File: config.mk
export PLATFORM = ihp-sg13g2
export DESIGN_NAME = alu_wb_buffer
export DESIGN_NICKNAME = d
export VERILOG_FILES = /design/src/rtl/alu_wb_buffer.sv
export SDC_FILE = /design/constraint.sdc
export NUM_CORES = 1
export LEC_CHECK = 0
export ABC_AREA = 1
export ABC_CLOCK_PERIOD_IN_PS = 2600
export BUFFER_PORTS_ARGS = -buffer_cell sg13g2_buf_2
export CORE_MARGIN = 35
export CORE_UTILIZATION = 58
export CTS_BUF_LIST = sg13g2_buf_8
export DETAILED_ROUTE_END_ITERATION = 6
export PLACE_DENSITY_LB_ADDON = 0.12
export SETUP_SLACK_MARGIN = 0.4
export SYNTH_ARGS = -nofsm -noshare
export SYNTH_HDL_FRONTEND = slang
export SYNTH_SLANG_ARGS = --single-unit
File: constraint.sdc
create_clock -name clk -period 2.6 [get_ports clk]
set_input_delay 0.52 -clock clk [delete_from_list [all_inputs] [get_ports clk]]
set_output_delay 0.52 -clock clk [all_outputs]
set_load 0.01 [all_outputs]
File: src/rtl/alu_wb_buffer.sv
// Result FIFO between the ALU writeback port and the writeback arbiter (valid/ack).
// Optional same-cycle bypass of an empty buffer: define ALU_WB_BYPASS_EN.
module alu_wb_buffer #(
  parameter int DEPTH    = 4,
  parameter int ID_WIDTH = 3
) (
  input  logic                      clk,
  input  logic                      rst,
  input  logic                      in_done,
  input  logic [ID_WIDTH-1:0]       in_id,
  input  logic [31:0]               in_rd,
  output logic                      unit_ready,
  output logic                      wb_valid,
  output logic [ID_WIDTH-1:0]       wb_id,
  output logic [31:0]               wb_rd,
  input  logic                      wb_ack,
  output logic                      overflow,
  output logic [$clog2(DEPTH):0]    count
);

  localparam int PW = $clog2(DEPTH);
  localparam int CW = PW + 1;
  localparam logic [CW-1:0] FULL_CNT = CW'(DEPTH);

  logic [ID_WIDTH-1:0] r_id_mem [DEPTH];
  logic [31:0]         r_rd_mem [DEPTH];
  logic [PW-1:0]       r_wr_ptr;
  logic [PW-1:0]       r_rd_ptr;
  logic [CW-1:0]       r_count;
  logic                r_overflow;

  logic w_empty;
  logic w_full;
  logic w_push;
  logic w_pop;
  logic w_valid;

  assign w_empty = (r_count == '0);
  assign w_full  = (r_count == FULL_CNT);

`ifdef ALU_WB_BYPASS_EN
  logic w_bypass;
  assign w_bypass = w_empty & in_done;
  assign w_valid  = ~w_empty | in_done;
  assign wb_id    = w_bypass ? in_id : r_id_mem[r_rd_ptr];
  assign wb_rd    = w_bypass ? in_rd : r_rd_mem[r_rd_ptr];
  // A bypassed result consumed in the same cycle never occupies a slot.
  assign w_push   = in_done & ~w_full & ~(w_bypass & wb_ack);
`else
  assign w_valid  = ~w_empty;
  assign wb_id    = r_id_mem[r_rd_ptr];
  assign wb_rd    = r_rd_mem[r_rd_ptr];
  assign w_push   = in_done & ~w_full;
`endif

  // Only stored entries can be popped; an ack on an empty buffer is ignored.
  assign w_pop = wb_ack & ~w_empty;

  assign wb_valid   = w_valid;
  assign unit_ready = ~w_full;
  assign overflow   = r_overflow;
  assign count      = r_count;

  always_ff @(posedge clk or negedge rst) begin
    if (!rst) begin
      for (int i = 0; i < DEPTH; i++) begin
        r_id_mem[i] <= '0;
        r_rd_mem[i] <= '0;
      end
      r_wr_ptr   <= '0;
      r_rd_ptr   <= '0;
      r_count    <= '0;
      r_overflow <= 1'b0;
    end else begin
      if (w_push) begin
        r_id_mem[r_wr_ptr] <= in_id;
        r_rd_mem[r_wr_ptr] <= in_rd;
        r_wr_ptr           <= r_wr_ptr + 1'b1;
      end
      if (w_pop) begin
        r_rd_ptr <= r_rd_ptr + 1'b1;
      end
      case ({w_push, w_pop})
        2'b10:   r_count <= r_count + 1'b1;
        2'b01:   r_count <= r_count - 1'b1;
        default: r_count <= r_count;
      endcase
      if (in_done && w_full) begin
        r_overflow <= 1'b1;
      end
    end
  end

endmodule

Word level (Yosys, flattened, before mapping)
Index checks and enable logic that the tools add are counted.
{"block": "op_classes", "n_reduce_logical": 4, "multipliers": 0, "magnitude_cmp": 3, "n_mux": 13, "n_addsub": 4, "div_mod_pow": 0, "bitwise_logic": 6, "eq_ne": 3, "shifts": 0}
{"op": "$bwmux W128", "n": 1}
{"op": "$mux W32", "n": 3}
{"op": "$bmux W32 S2", "n": 1}
{"op": "$demux W32 S2", "n": 1}
{"op": "$bwmux W12", "n": 1}
{"op": "$mux W3", "n": 3}
{"op": "$bmux W3 S2", "n": 1}
{"op": "$demux W3 S2", "n": 1}
{"op": "$ge A3 B3 Y1 const B", "n": 2}
{"op": "$not A2 Y3", "n": 2}
{"op": "$pmux W3 S2", "n": 1}
{"op": "$add A2 B1 Y2 const B", "n": 2}
{"op": "$add A3 B1 Y3 const B", "n": 1}
{"op": "$eq A3 B3 Y1 const B", "n": 1}
{"op": "$logic_not A3 Y1", "n": 1}
{"op": "$lt A3 B1 Y1 const B", "n": 1}
{"op": "$sub A3 B1 Y3 const B", "n": 1}
{"op": "$and A1 B1 Y1", "n": 2}
{"op": "$eq A2 B1 Y1 const B", "n": 1}
{"op": "$eq A2 B2 Y1 const B", "n": 1}
{"op": "$logic_and A1 B1 Y1", "n": 2}
{"op": "$not A1 Y1", "n": 2}
{"op": "$reduce_bool A2 Y1", "n": 1}
{"block": "totals", "ff_bits": 148, "out_inout_bits": 41, "latchBits": 0, "mem_bits_rw": 0, "word_cells": 45, "n_memories": 0, "romBits": 0}

Logic depth before layout (Yosys ltp)
Gate-level depths: netlist (run 1).
{"block": "depth", "word_depth": 6, "mapped_depth": 7, "ltp_nobuf": 6}

Least setup slack after synthesis (run 1)
Ideal clock, no wire load.
{"block": "synth_path", "path_type": "reg2out", "start": "register r_rd_ptr[1]", "end": "output wb_rd[12]", "path_buffers": 2, "slack_ns": 1.431, "stages_incl_launch_ff": 6, "arrival_ns": 0.649, "required_ns": 2.080, "path_cell_list": "dfrbpq_1 > buf_2 > inv_2 > buf_1 > a21oi_1 > a22oi_1"}
{"block": "synth_via", "elab_chain_cells": 4}
{"item": "from (decl)", "line": "28", "source": "logic [PW-1:0] r_rd_ptr;"}
{"item": "from (signal assigned)", "line": "81", "source": "r_rd_ptr <= r_rd_ptr + 1'b1;"}
{"item": "$not A2 Y3 (not written as such)", "line": "52", "source": "assign wb_rd = r_rd_mem[r_rd_ptr];"}
{"item": "$bmux W32 S2", "line": "52"}
{"item": "$mux W32 (not written as such) (2 in series)", "line": "52"}
{"item": "to (decl)", "line": "15", "source": "output logic [31:0] wb_rd,"}
Every way passes these cells. The select of a mux whose other input is x is not followed.

Worst setup path in the final report (run 1)
{"block": "layout_path", "start": "register r_rd_ptr[1]", "end": "output wb_rd[2]"}
Same word-level chain as after synthesis.

==> results of run 1 <==
[logic make-up after synthesis]
family	Yosys count	synth area share (%)
AND/OR/NAND/NOR	232	13.7
AO/OA/AOI/OAI	250	18.6
buffers and inverters	98	9.26
flip-flops	148	57.8
XOR/XNOR	5	0.579
[worst register-to-register path: cells and delay by family (launching register included)]
family	cells	stage delay, ns
buffers and inverters	3	0.58
AO/OA/AOI/OAI	2	0.21
AND/OR/NAND/NOR	3	0.35
flip-flops	1	0.21
[stage by stage]
step | setup WS (ns) | util, %
floorplan | 1.43 | -
global placement | 0.889 | 62.1
detailed placement | 0.867 | 62.1
CTS | 0.535 | 67.9
global route | 0.453 | 67.9
finish | 0.608 | 67.9
[per-layer routing]
layer,wire (um),vias to the layer above
Metal1,-,2940
Metal2,12900,2589
Metal3,11000,123
Metal4,558,0
Metal5,0,-
[path summary, 6_finish.rpt]
path	startpoint	to	slack (ns)	cells past startpoint
max in group asynchronous	rst	r_rd_mem[46]$_DFFE_PN0P_	1.37	4
hold reg to reg	overflow$_DFFE_PN0P_	overflow$_DFFE_PN0P_	0.28	2
min in group asynchronous	rst	r_wr_ptr[0]$_DFFE_PN0P_	0.46	1
setup reg to reg	count[0]$_DFFE_PN0P_	r_rd_mem[105]$_DFFE_PN0P_	1.12	8
hold / removal	overflow$_DFFE_PN0P_	overflow$_DFFE_PN0P_	0.28	2
setup / recovery	r_rd_ptr[1]$_DFFE_PN0P_	wb_rd[2]	0.61	6
[registers in the layout, indices dropped and copies added (netlist names)]
| register | cells |
|---|---|
| count | 3 |
| r_id_mem | 12 |
| overflow | 1 |
| r_rd_ptr | 2 |
| r_rd_mem | 128 |
| r_wr_ptr | 2 |
[layout make-up]
| type | instances | area [um2] |
|---|---|---|
| clock buffers | 49 | 1160 |
| clock inverters | 12 | 65.3 |
| fillers | 1029 | 6770 |
| inverters | 44 | 243 |
| multi-input cells | 487 | 4120 |
| flip-flops and latches | 148 | 7250 |
| repair buffers | 183 | 1490 |
[report_power, final]
group	total (mW)	switching (mW)	internal [mW]
logic	2.43	1.50	0.932
registers	4.89	0.378	4.51
clock network	2.11	0.720	1.39
[timing repair]
action,in CTS,in global routing
setup endpoints to repair,0,1
hold buffers,0,0
gates resized for setup,0,1
setup buffers,0,0
[layout by cell type (no fill, tap or decap), types with 3 or more instances in the layout]
cell type,netlist,layout
nand3_1,8,8
buf_1,20,99
o21ai_1,142,142
dfrbpq_1,148,148
nand2_2,3,3
a22oi_1,35,35
buf_8,32,49
nand2_1,217,217
xnor2_1,4,4
buf_2,2,83
a21oi_1,72,72
inv_1,42,54
==> impl_metrics.env, run 1 <==
export IMPL_status="finished, violations left"
export IMPL_violations="max-fanout violations"
export IMPL_antenna_found_initial=0
export IMPL_fp_dieW_um=217
export IMPL_ys_warn_count=1
export IMPL_diodes=0
export IMPL_synth_nets=772
export IMPL_start_util_pct=59.4
export IMPL_finalClockSkew_ns=0.00466
export IMPL_slowest_stage="dfrbpq_1"
export IMPL_synthTopCellsByArea="dfrbpq_1 (58%), nand2_1 (13%), o21ai_1 (10%), buf_8 (6.0%), a21oi_1 (5.2%)"
export IMPL_hp_class="reg -> reg"
export IMPL_min_period_ns=1.99
export IMPL_insertion_delay_ns=0.30
export IMPL_drtIter0Drc=273
export IMPL_crit_path_start_kind="flop"
export IMPL_grt_total_usage_pct=6.82
export IMPL_drv_fanout=1
export IMPL_critical_path_most_common_cell="buf_1"
export IMPL_cts_tree="done"
export IMPL_path_buf_inv=4
export IMPL_worstSetupPathType="reg -> out"
export IMPL_path_cells="buf_1 > buf_1 > buf_1 > a21oi_1 > a22oi_1 > buf_2"
export IMPL_synth_seq_area_share_pct=57.8
export IMPL_use_metal2_pct=16.6
export IMPL_syn_inst=733
export IMPL_hold_viol=0
export IMPL_yosysTopAreaCell="dfrbpq_1"
export IMPL_yosys_most_used_dff="dfrbpq_1"
export IMPL_htree_levels=5
export IMPL_required_ns=2.08
export IMPL_grt_pass1_vias=5803
export IMPL_drive_above_1_share_pct=15.2
export IMPL_clock_sinks=148
export IMPL_nNetsFinal=952
export IMPL_first_pass_iters=5
export IMPL_io_pins=80
export IMPL_cp_max_fo=8
export IMPL_synth_top_area_share_pct=57.8
export IMPL_wire_per_inst_um=26.5
export IMPL_ir_worst_vdd_v=0.0282
export IMPL_cpPeakStageDelay_ns=0.27
export IMPL_gp_congestion=0.521
export IMPL_final_cells=923
export IMPL_power_density_nw_per_um2=658
export IMPL_whs_ns=0.284
export IMPL_syn_avg_cell_area_um2=17.1
export IMPL_arrival_ns=1.47
export IMPL_dp_hpwl_um=18600
export IMPL_drc=0
export IMPL_post_drt_via_cell_ratio=6.12
export IMPL_path_delay_family="buffers and inverters"
export IMPL_cts_buffer_depth=3
export IMPL_clock_tree_root_cell="buf_8"
export IMPL_dpl_cell_area_um2=13100
export IMPL_wirelength_um=24500
export IMPL_die_area_um2=47100
export IMPL_num_tap_cells=0
export IMPL_grt_use_metal3_pct=11.2
export IMPL_gr_usage_metal4_pct=0
export IMPL_fin_tns_setup_ns=0
export IMPL_setup_viol=0
export IMPL_rows=38
export IMPL_overflow=0
export IMPL_design_area_um2=14300
export IMPL_grt_max_degree=17
export IMPL_ys_top_cells_by_count="nand2_1 (217), dfrbpq_1 (148), o21ai_1 (142), a21oi_1 (72), inv_1 (42)"
export IMPL_ys_types=18
export IMPL_synth_seq_cells=148
export IMPL_die_h_um=217
export IMPL_finalMaxSlewViolations=0
export IMPL_postRouteAntennaNets=0
export IMPL_cts_clk_slew_worst_paths_ns=0.03
export IMPL_endpoint_kind="output port"
export IMPL_synth_area_um2=12500
export IMPL_num_vias=5652
export IMPL_dp_cells=862
export IMPL_slew_headroom_pct=84.1
export IMPL_max_cap_violations=0
export IMPL_yosysMostFrequentCell="nand2_1"
export IMPL_grt_pass1_wl_um=38100
export IMPL_finalCritPeriodShare_pct=76.6
export IMPL_p_leak_nw=516
export IMPL_io_buffers=79
export IMPL_fmax_mhz=502
export IMPL_rsz0062_at_grt="no"
export IMPL_cts_buffers=49
export IMPL_tightest_slew_ns=0.399
export IMPL_core_area_um2=21100
export IMPL_power_mw=9.43
export IMPL_synthToLayoutAreaGrowth_pct=14.3
export IMPL_top_usage_layer="Metal2"
(Power assumes the default switching activity.)
==> run 2: changes to the inputs <==
--- a/config.mk
+++ b/config.mk
@@ -6,10 +6,10 @@
 export NUM_CORES = 1
 export LEC_CHECK = 0
 export ABC_AREA = 1
-export ABC_CLOCK_PERIOD_IN_PS = 2600
+export ABC_CLOCK_PERIOD_IN_PS = 1800
 export BUFFER_PORTS_ARGS = -buffer_cell sg13g2_buf_2
 export CORE_MARGIN = 35
-export CORE_UTILIZATION = 58
+export CORE_UTILIZATION = 54
 export CTS_BUF_LIST = sg13g2_buf_8
 export DETAILED_ROUTE_END_ITERATION = 6
 export PLACE_DENSITY_LB_ADDON = 0.12
==> constraint.sdc (replaced) <==
create_clock -name clk -period 1.8 [get_ports clk]
set_input_delay 0.36 -clock clk [delete_from_list [all_inputs] [get_ports clk]]
set_output_delay 0.36 -clock clk [all_outputs]
set_load 0.01 [all_outputs]
==> impl_metrics.env, run 2 (synthesis results as in run 1) <==
export IMPL_status="finished, violations left"
export IMPL_violations="max-fanout violations"
export IMPL_hold_viol=0
export IMPL_seqPwrFrac_pct=46.9
export IMPL_synthToLayoutAreaGrowth_pct=26.1
export IMPL_wire_per_inst_um=27.6
export IMPL_power_mw=15.2
export IMPL_post_drt_via_cell_ratio=6.17
export IMPL_final_cell_mix="nand2_1 (175), dfrbpq_1 (146), o21ai_1 (142)"
export IMPL_critical_path_most_common_cell="buf_16"
export IMPL_setup_viol=0
export IMPL_routed_wl_metal3_um=11600
export IMPL_dp_hpwl_um=18800
export IMPL_drc=0
export IMPL_largest_reg_flops=128
export IMPL_die_h_um=222
export IMPL_switching_power_mw=4.20
export IMPL_finalMaxSlewViolations=0
export IMPL_io_buffers=79
export IMPL_insertion_delay_ns=0.30
export IMPL_die_area_um2=49400
export IMPL_fin_tns_setup_ns=0
export IMPL_path_cells="buf_8 > inv_16 > buf_16 > buf_16 > nand2_2 > a22oi_1 > buf_2"
export IMPL_postRouteAntennaNets=0
export IMPL_whs_ns=0.280
export IMPL_min_period_ns=1.44
export IMPL_nNetsFinal=976
export IMPL_p_leak_nw=553
export IMPL_cts_tree="done"
export IMPL_drive_above_1_share_pct=27.0
export IMPL_core_area_um2=22400
export IMPL_grt_pass1_wl_um=39900
export IMPL_ir_worst_vdd_v=0.0120
export IMPL_cts_buffers=49
export IMPL_cts_clk_slew_worst_paths_ns=0.03
export IMPL_wl_metal4_um=447
export IMPL_start_util_pct=55.9
export IMPL_fmax_mhz=696
export IMPL_swShare_pct=27.6
export IMPL_arrival_ns=1.08
export IMPL_num_vias=5845
export IMPL_required_ns=1.44
export IMPL_p_comb_share_pct=32.9
export IMPL_finalClockSkew_ns=0.00539
export IMPL_dp_cells=869
export IMPL_io_pins=80
export IMPL_clock_sinks=148
export IMPL_grt_pass1_vias=6053
export IMPL_drv_fanout=1
export IMPL_final_cells=947
export IMPL_first_pass_iters=4
export IMPL_largest_register="r_rd_mem"
export IMPL_power_density_nw_per_um2=962
export IMPL_cts_buffer_depth=3
export IMPL_gp_congestion=0.509
export IMPL_finalCritPeriodShare_pct=79.8
export IMPL_diodes=0
export IMPL_grt_max_degree=17
export IMPL_num_tap_cells=0
export IMPL_drtIter0Drc=334
export IMPL_grt_total_usage_pct=6.91
export IMPL_rsz0062_at_grt="yes"
export IMPL_worstSetupPathType="reg -> out"
export IMPL_tightest_slew_ns=0.239
export IMPL_cp_max_fo=8
export IMPL_cpPeakStageDelay_ns=0.22
export IMPL_htree_levels=5
export IMPL_layout_commonest_cell="nand2_1"
export IMPL_p_int_mw=11.0
export IMPL_fillers=1000
export IMPL_fp_dieW_um=222
export IMPL_endpoint_kind="output port"
export IMPL_multiInputGateArea_um2=4400
export IMPL_power_frac_clock_pct=20.2
export IMPL_seqCellArea_um2=7250
export IMPL_max_cap_violations=0
export IMPL_crit_path_start_kind="flop"
export IMPL_overflow=0
export IMPL_slew_headroom_pct=90.5
export IMPL_slowest_stage="dfrbpq_2"
export IMPL_clock_tree_root_cell="buf_8"
export IMPL_antenna_found_initial=0
export IMPL_rows=39
export IMPL_wirelength_um=26100
export IMPL_hp_class="in -> reg"
export IMPL_wl_metal2_um=14100
run 2: cell types whose count changed in the layout (fill, tap and decap cells not counted), moves of 7 or more:
cell,delta
buf_1,-25
buf_8,+17
a21oi_1,-23
nand2_1,-42
buf_4,+8
buf_2,+7
nand2_2,+42
buf_16,+17
a21oi_2,+23
run 2: cell type report:
cell class | instances | area share (%)
clock buffer | 49 | 7.31
clock inverter | 12 | 0.413
inverter | 44 | 1.73
multi-input combinational | 487 | 27.8
sequential | 148 | 45.9
timing repair buffer | 207 | 16.8
run 2: power groups by stage:
stage               combinational, mW  sequential (mW)  clock, mW
finish                           5.00             7.13       3.07
global route                     5.51             7.23       3.25
CTS                              4.25             7.06       3.08
detailed placement               3.60             7.06          0
global placement                 3.50             7.03          0
floorplan                        2.51             6.89          0
run 2: worst paths after layout:
check,start,endpoint,slack [ns],depth (start not counted)
max,r_rd_ptr[0]$_DFFE_PN0P_,wb_rd[30],0.36,7
min,in_done,r_wr_ptr[0]$_DFFE_PN0P_,0.28,3
max reg2reg,count[0]$_DFFE_PN0P_,r_rd_mem[108]$_DFFE_PN0P_,0.51,8
min reg2reg,r_rd_mem[53]$_DFFE_PN0P_,r_rd_mem[53]$_DFFE_PN0P_,0.29,2
max in group asynchronous,rst,r_rd_mem[105]$_DFFE_PN0P_,0.91,3
min in group asynchronous,rst,r_rd_mem[114]$_DFFE_PN0P_,0.34,1
run 2: through the flow:
stage	utilization, %	worst slack (ns)	instance area [um2]
after floorplan	-	0.791	12500
after global placement	58.7	0.416	13200
after detailed placement	58.7	0.335	13200
after CTS	66.8	0.348	15000
after global routing	70.5	0.291	15800
final	70.5	0.363	15800
run 2: layer usage:
layer / share of wire [%] / vias up / track usage [%]
Metal1: - / 2990 / -
Metal2: 54 / 2739 / 16.9
Metal3: 44 / 113 / 11.3
Metal4: 1.7 / 3 / 0
Metal5: 0.031 / - / 0
run 2: timing repair:
item                                    CTS  global route
pin swaps                                14            34
hold buffers                              0             0
setup buffers                             5            12
endpoints found under the setup margin   35            63
gates resized for setup                  91            92
run 2: critical path, delay by kind of cell (launching register included):
| kind | cells | cell delay, ns |
|---|---|---|
| buffers and inverters | 5 | 0.39 |
| DFF | 1 | 0.22 |
| AOI/OAI and AO/OA | 1 | 0.10 |
| and+or+nand+nor | 1 | 0.04 |
==> run 3: changes to the inputs <==
--- a/config.mk
+++ b/config.mk
@@ -6,7 +6,7 @@
 export NUM_CORES = 1
 export LEC_CHECK = 0
 export ABC_AREA = 1
-export ABC_CLOCK_PERIOD_IN_PS = 1800
+export ABC_CLOCK_PERIOD_IN_PS = 1300
 export BUFFER_PORTS_ARGS = -buffer_cell sg13g2_buf_2
 export CORE_MARGIN = 35
 export CORE_UTILIZATION = 54
==> constraint.sdc (replaced) <==
create_clock -name clk -period 1.3 [get_ports clk]
set_input_delay 0.26 -clock clk [delete_from_list [all_inputs] [get_ports clk]]
set_output_delay 0.26 -clock clk [all_outputs]
set_load 0.01 [all_outputs]
==> impl_metrics.env, run 3 (synthesis results as in run 1) <==
export IMPL_status="finished, violations left"
export IMPL_violations="max-fanout violations, negative setup slack"
export IMPL_drc=0
export IMPL_grt_total_usage_pct=8.12
export IMPL_hp_class="in -> reg"
export IMPL_rrSetupSlack_ns=0.03
export IMPL_p_leak_nw=465
export IMPL_cp_max_fo=8
export IMPL_clock_sinks=148
export IMPL_hold_path_end="overflow$_DFFE_PN0P_"
export IMPL_layout_commonest_cell="dfrbpq_1"
export IMPL_power_density_nw_per_um2=1290
export IMPL_finalClockSkew_ns=0.0103
export IMPL_io_buffers=79
export IMPL_first_pass_iters=4
export IMPL_wl_metal2_um=19800
export IMPL_final_cell_mix="dfrbpq_1 (143), o21ai_1 (142), nand2_1 (133)"
export IMPL_post_drt_via_cell_ratio=7.03
export IMPL_max_cap_violations=0
export IMPL_r2r_cells=8
export IMPL_setup_viol=34
export IMPL_postRouteAntennaNets=0
export IMPL_min_period_ns=1.40
export IMPL_drive_above_1_share_pct=40.3
export IMPL_finalMaxSlewViolations=0
export IMPL_hp_start="in_done"
export IMPL_hold_viol=0
export IMPL_routed_wl_metal3_um=14000
export IMPL_finalCritPeriodShare_pct=108
export IMPL_antenna_found_initial=0
export IMPL_power_mw=24.5
export IMPL_tightest_slew_ns=0.259
export IMPL_endpoint_kind="output port"
export IMPL_dp_cells=877
export IMPL_start_util_pct=55.9
export IMPL_fp_dieW_um=222
export IMPL_num_vias=6966
export IMPL_rr_startpoint="count[1]$_DFFE_PN0P_"
export IMPL_overflow=0
export IMPL_insertion_delay_ns=0.31
export IMPL_die_area_um2=49400
export IMPL_cts_clk_slew_worst_paths_ns=0.03
export IMPL_worstSetupPathType="reg -> out"
export IMPL_rows=39
export IMPL_core_area_um2=22400
export IMPL_cts_tree="done"
export IMPL_clock_tree_root_cell="buf_8"
export IMPL_cts_buffers=49
export IMPL_wl_metal4_um=3320
export IMPL_critPathLaunch="r_rd_ptr[0]$_DFFE_PN0P_"
export IMPL_arrival_ns=1.14
export IMPL_die_h_um=222
export IMPL_reg2reg_to="r_rd_mem[38]$_DFFE_PN0P_"
export IMPL_htree_levels=5
export IMPL_dp_hpwl_um=18900
export IMPL_ir_worst_vdd_v=0.0129
export IMPL_num_tap_cells=0
export IMPL_grt_pass1_wl_um=46300
export IMPL_diodes=0
export IMPL_required_ns=1.04
export IMPL_nNetsFinal=1020
export IMPL_fmax_mhz=712
export IMPL_synthToLayoutAreaGrowth_pct=51.4
export IMPL_gp_congestion=0.514
export IMPL_setup_ws_ns=-0.104
export IMPL_drv_fanout=1
export IMPL_io_pins=80
export IMPL_rsz0062_at_grt="yes"
export IMPL_largest_register="r_rd_mem"
export IMPL_grt_pass1_vias=6379
export IMPL_holdPathStages=3
export IMPL_wirelength_um=37100
export IMPL_cts_buffer_depth=3
export IMPL_drtIter0Drc=507
export IMPL_final_cells=991
export IMPL_whs_ns=0.163
export IMPL_slew_headroom_pct=89.7
export IMPL_crit_path_start_kind="flop"
export IMPL_largest_reg_flops=128
export IMPL_grt_max_degree=17
export IMPL_wire_per_inst_um=37.4
run 3: changes by cell type in the layout (fill, tap and decap cells not counted), sizes merged:
cell	delta
buf	+44
run 3: how the worst max path moves through the flow:
stage	slack (ns)	endpoint	depth (start not counted)
2_1_floorplan	0.39	r_rd_mem[34]$_DFFE_PN0P_	6
3_3_place_gp	0.10	r_rd_mem[101]$_DFFE_PN0P_	7
3_5_place_dp	0.07	r_rd_mem[72]$_DFFE_PN0P_	7
4_1_cts	-0.06	wb_rd[30]	6
5_1_grt	-0.16	wb_id[0]	6
6_report	-0.10	wb_rd[16]	6
run 3: final cells by class:
type | instances | area (um2)
clock buffer | 49 | 1160
clock inverter | 12 | 65.3
fill | 629 | 3450
inverter | 44 | 259
multi-input combinational | 487 | 4680
sequential | 148 | 7260
timing repair buffer | 251 | 5560
run 3: worst max-delay path, stage by stage, from the launching register on:
cell and delay (ns):
dfrbpq_2 0.26, inv_8 0.07, buf_8 0.10, buf_8 0.07, nand2_1 0.06, a22oi_1 0.13, buf_2 0.13
run 3: where the power goes:
group	switching, mW	internal, mW
combinational	4.57	5.41
sequential	1.07	9.03
clock	1.62	2.79
total	7.26	17.2
run 3: routing by layer:
metal | share of wire (%) | global-route usage, %
Metal2 | 53 | 21.8
Metal3 | 38 | 11.5
Metal4 | 9.0 | 0.282
Metal5 | 0.0027 | 0
run 3: repair_timing:
action                                  4_1_cts  5_1_grt
gates resized for setup                     302      161
endpoints found under the setup margin      182      186
pin swaps                                    21       52
setup buffers                                36       17
hold buffers                                  0        0
run 3: metrics by stage:
stage / setup WS (ns) / cell area [um2] / setup TNS (ns) / utilization (%)
global route: -0.165 / 19000 / -3.97 / 84.6
CTS: -0.0612 / 17500 / -0.985 / 78.1
floorplan: 0.390 / 12600 / 0 / -
finish: -0.104 / 19000 / -1.58 / 84.6
global placement: 0.105 / 13300 / 0 / 59.3
detailed placement: 0.0655 / 13300 / 0 / 59.3
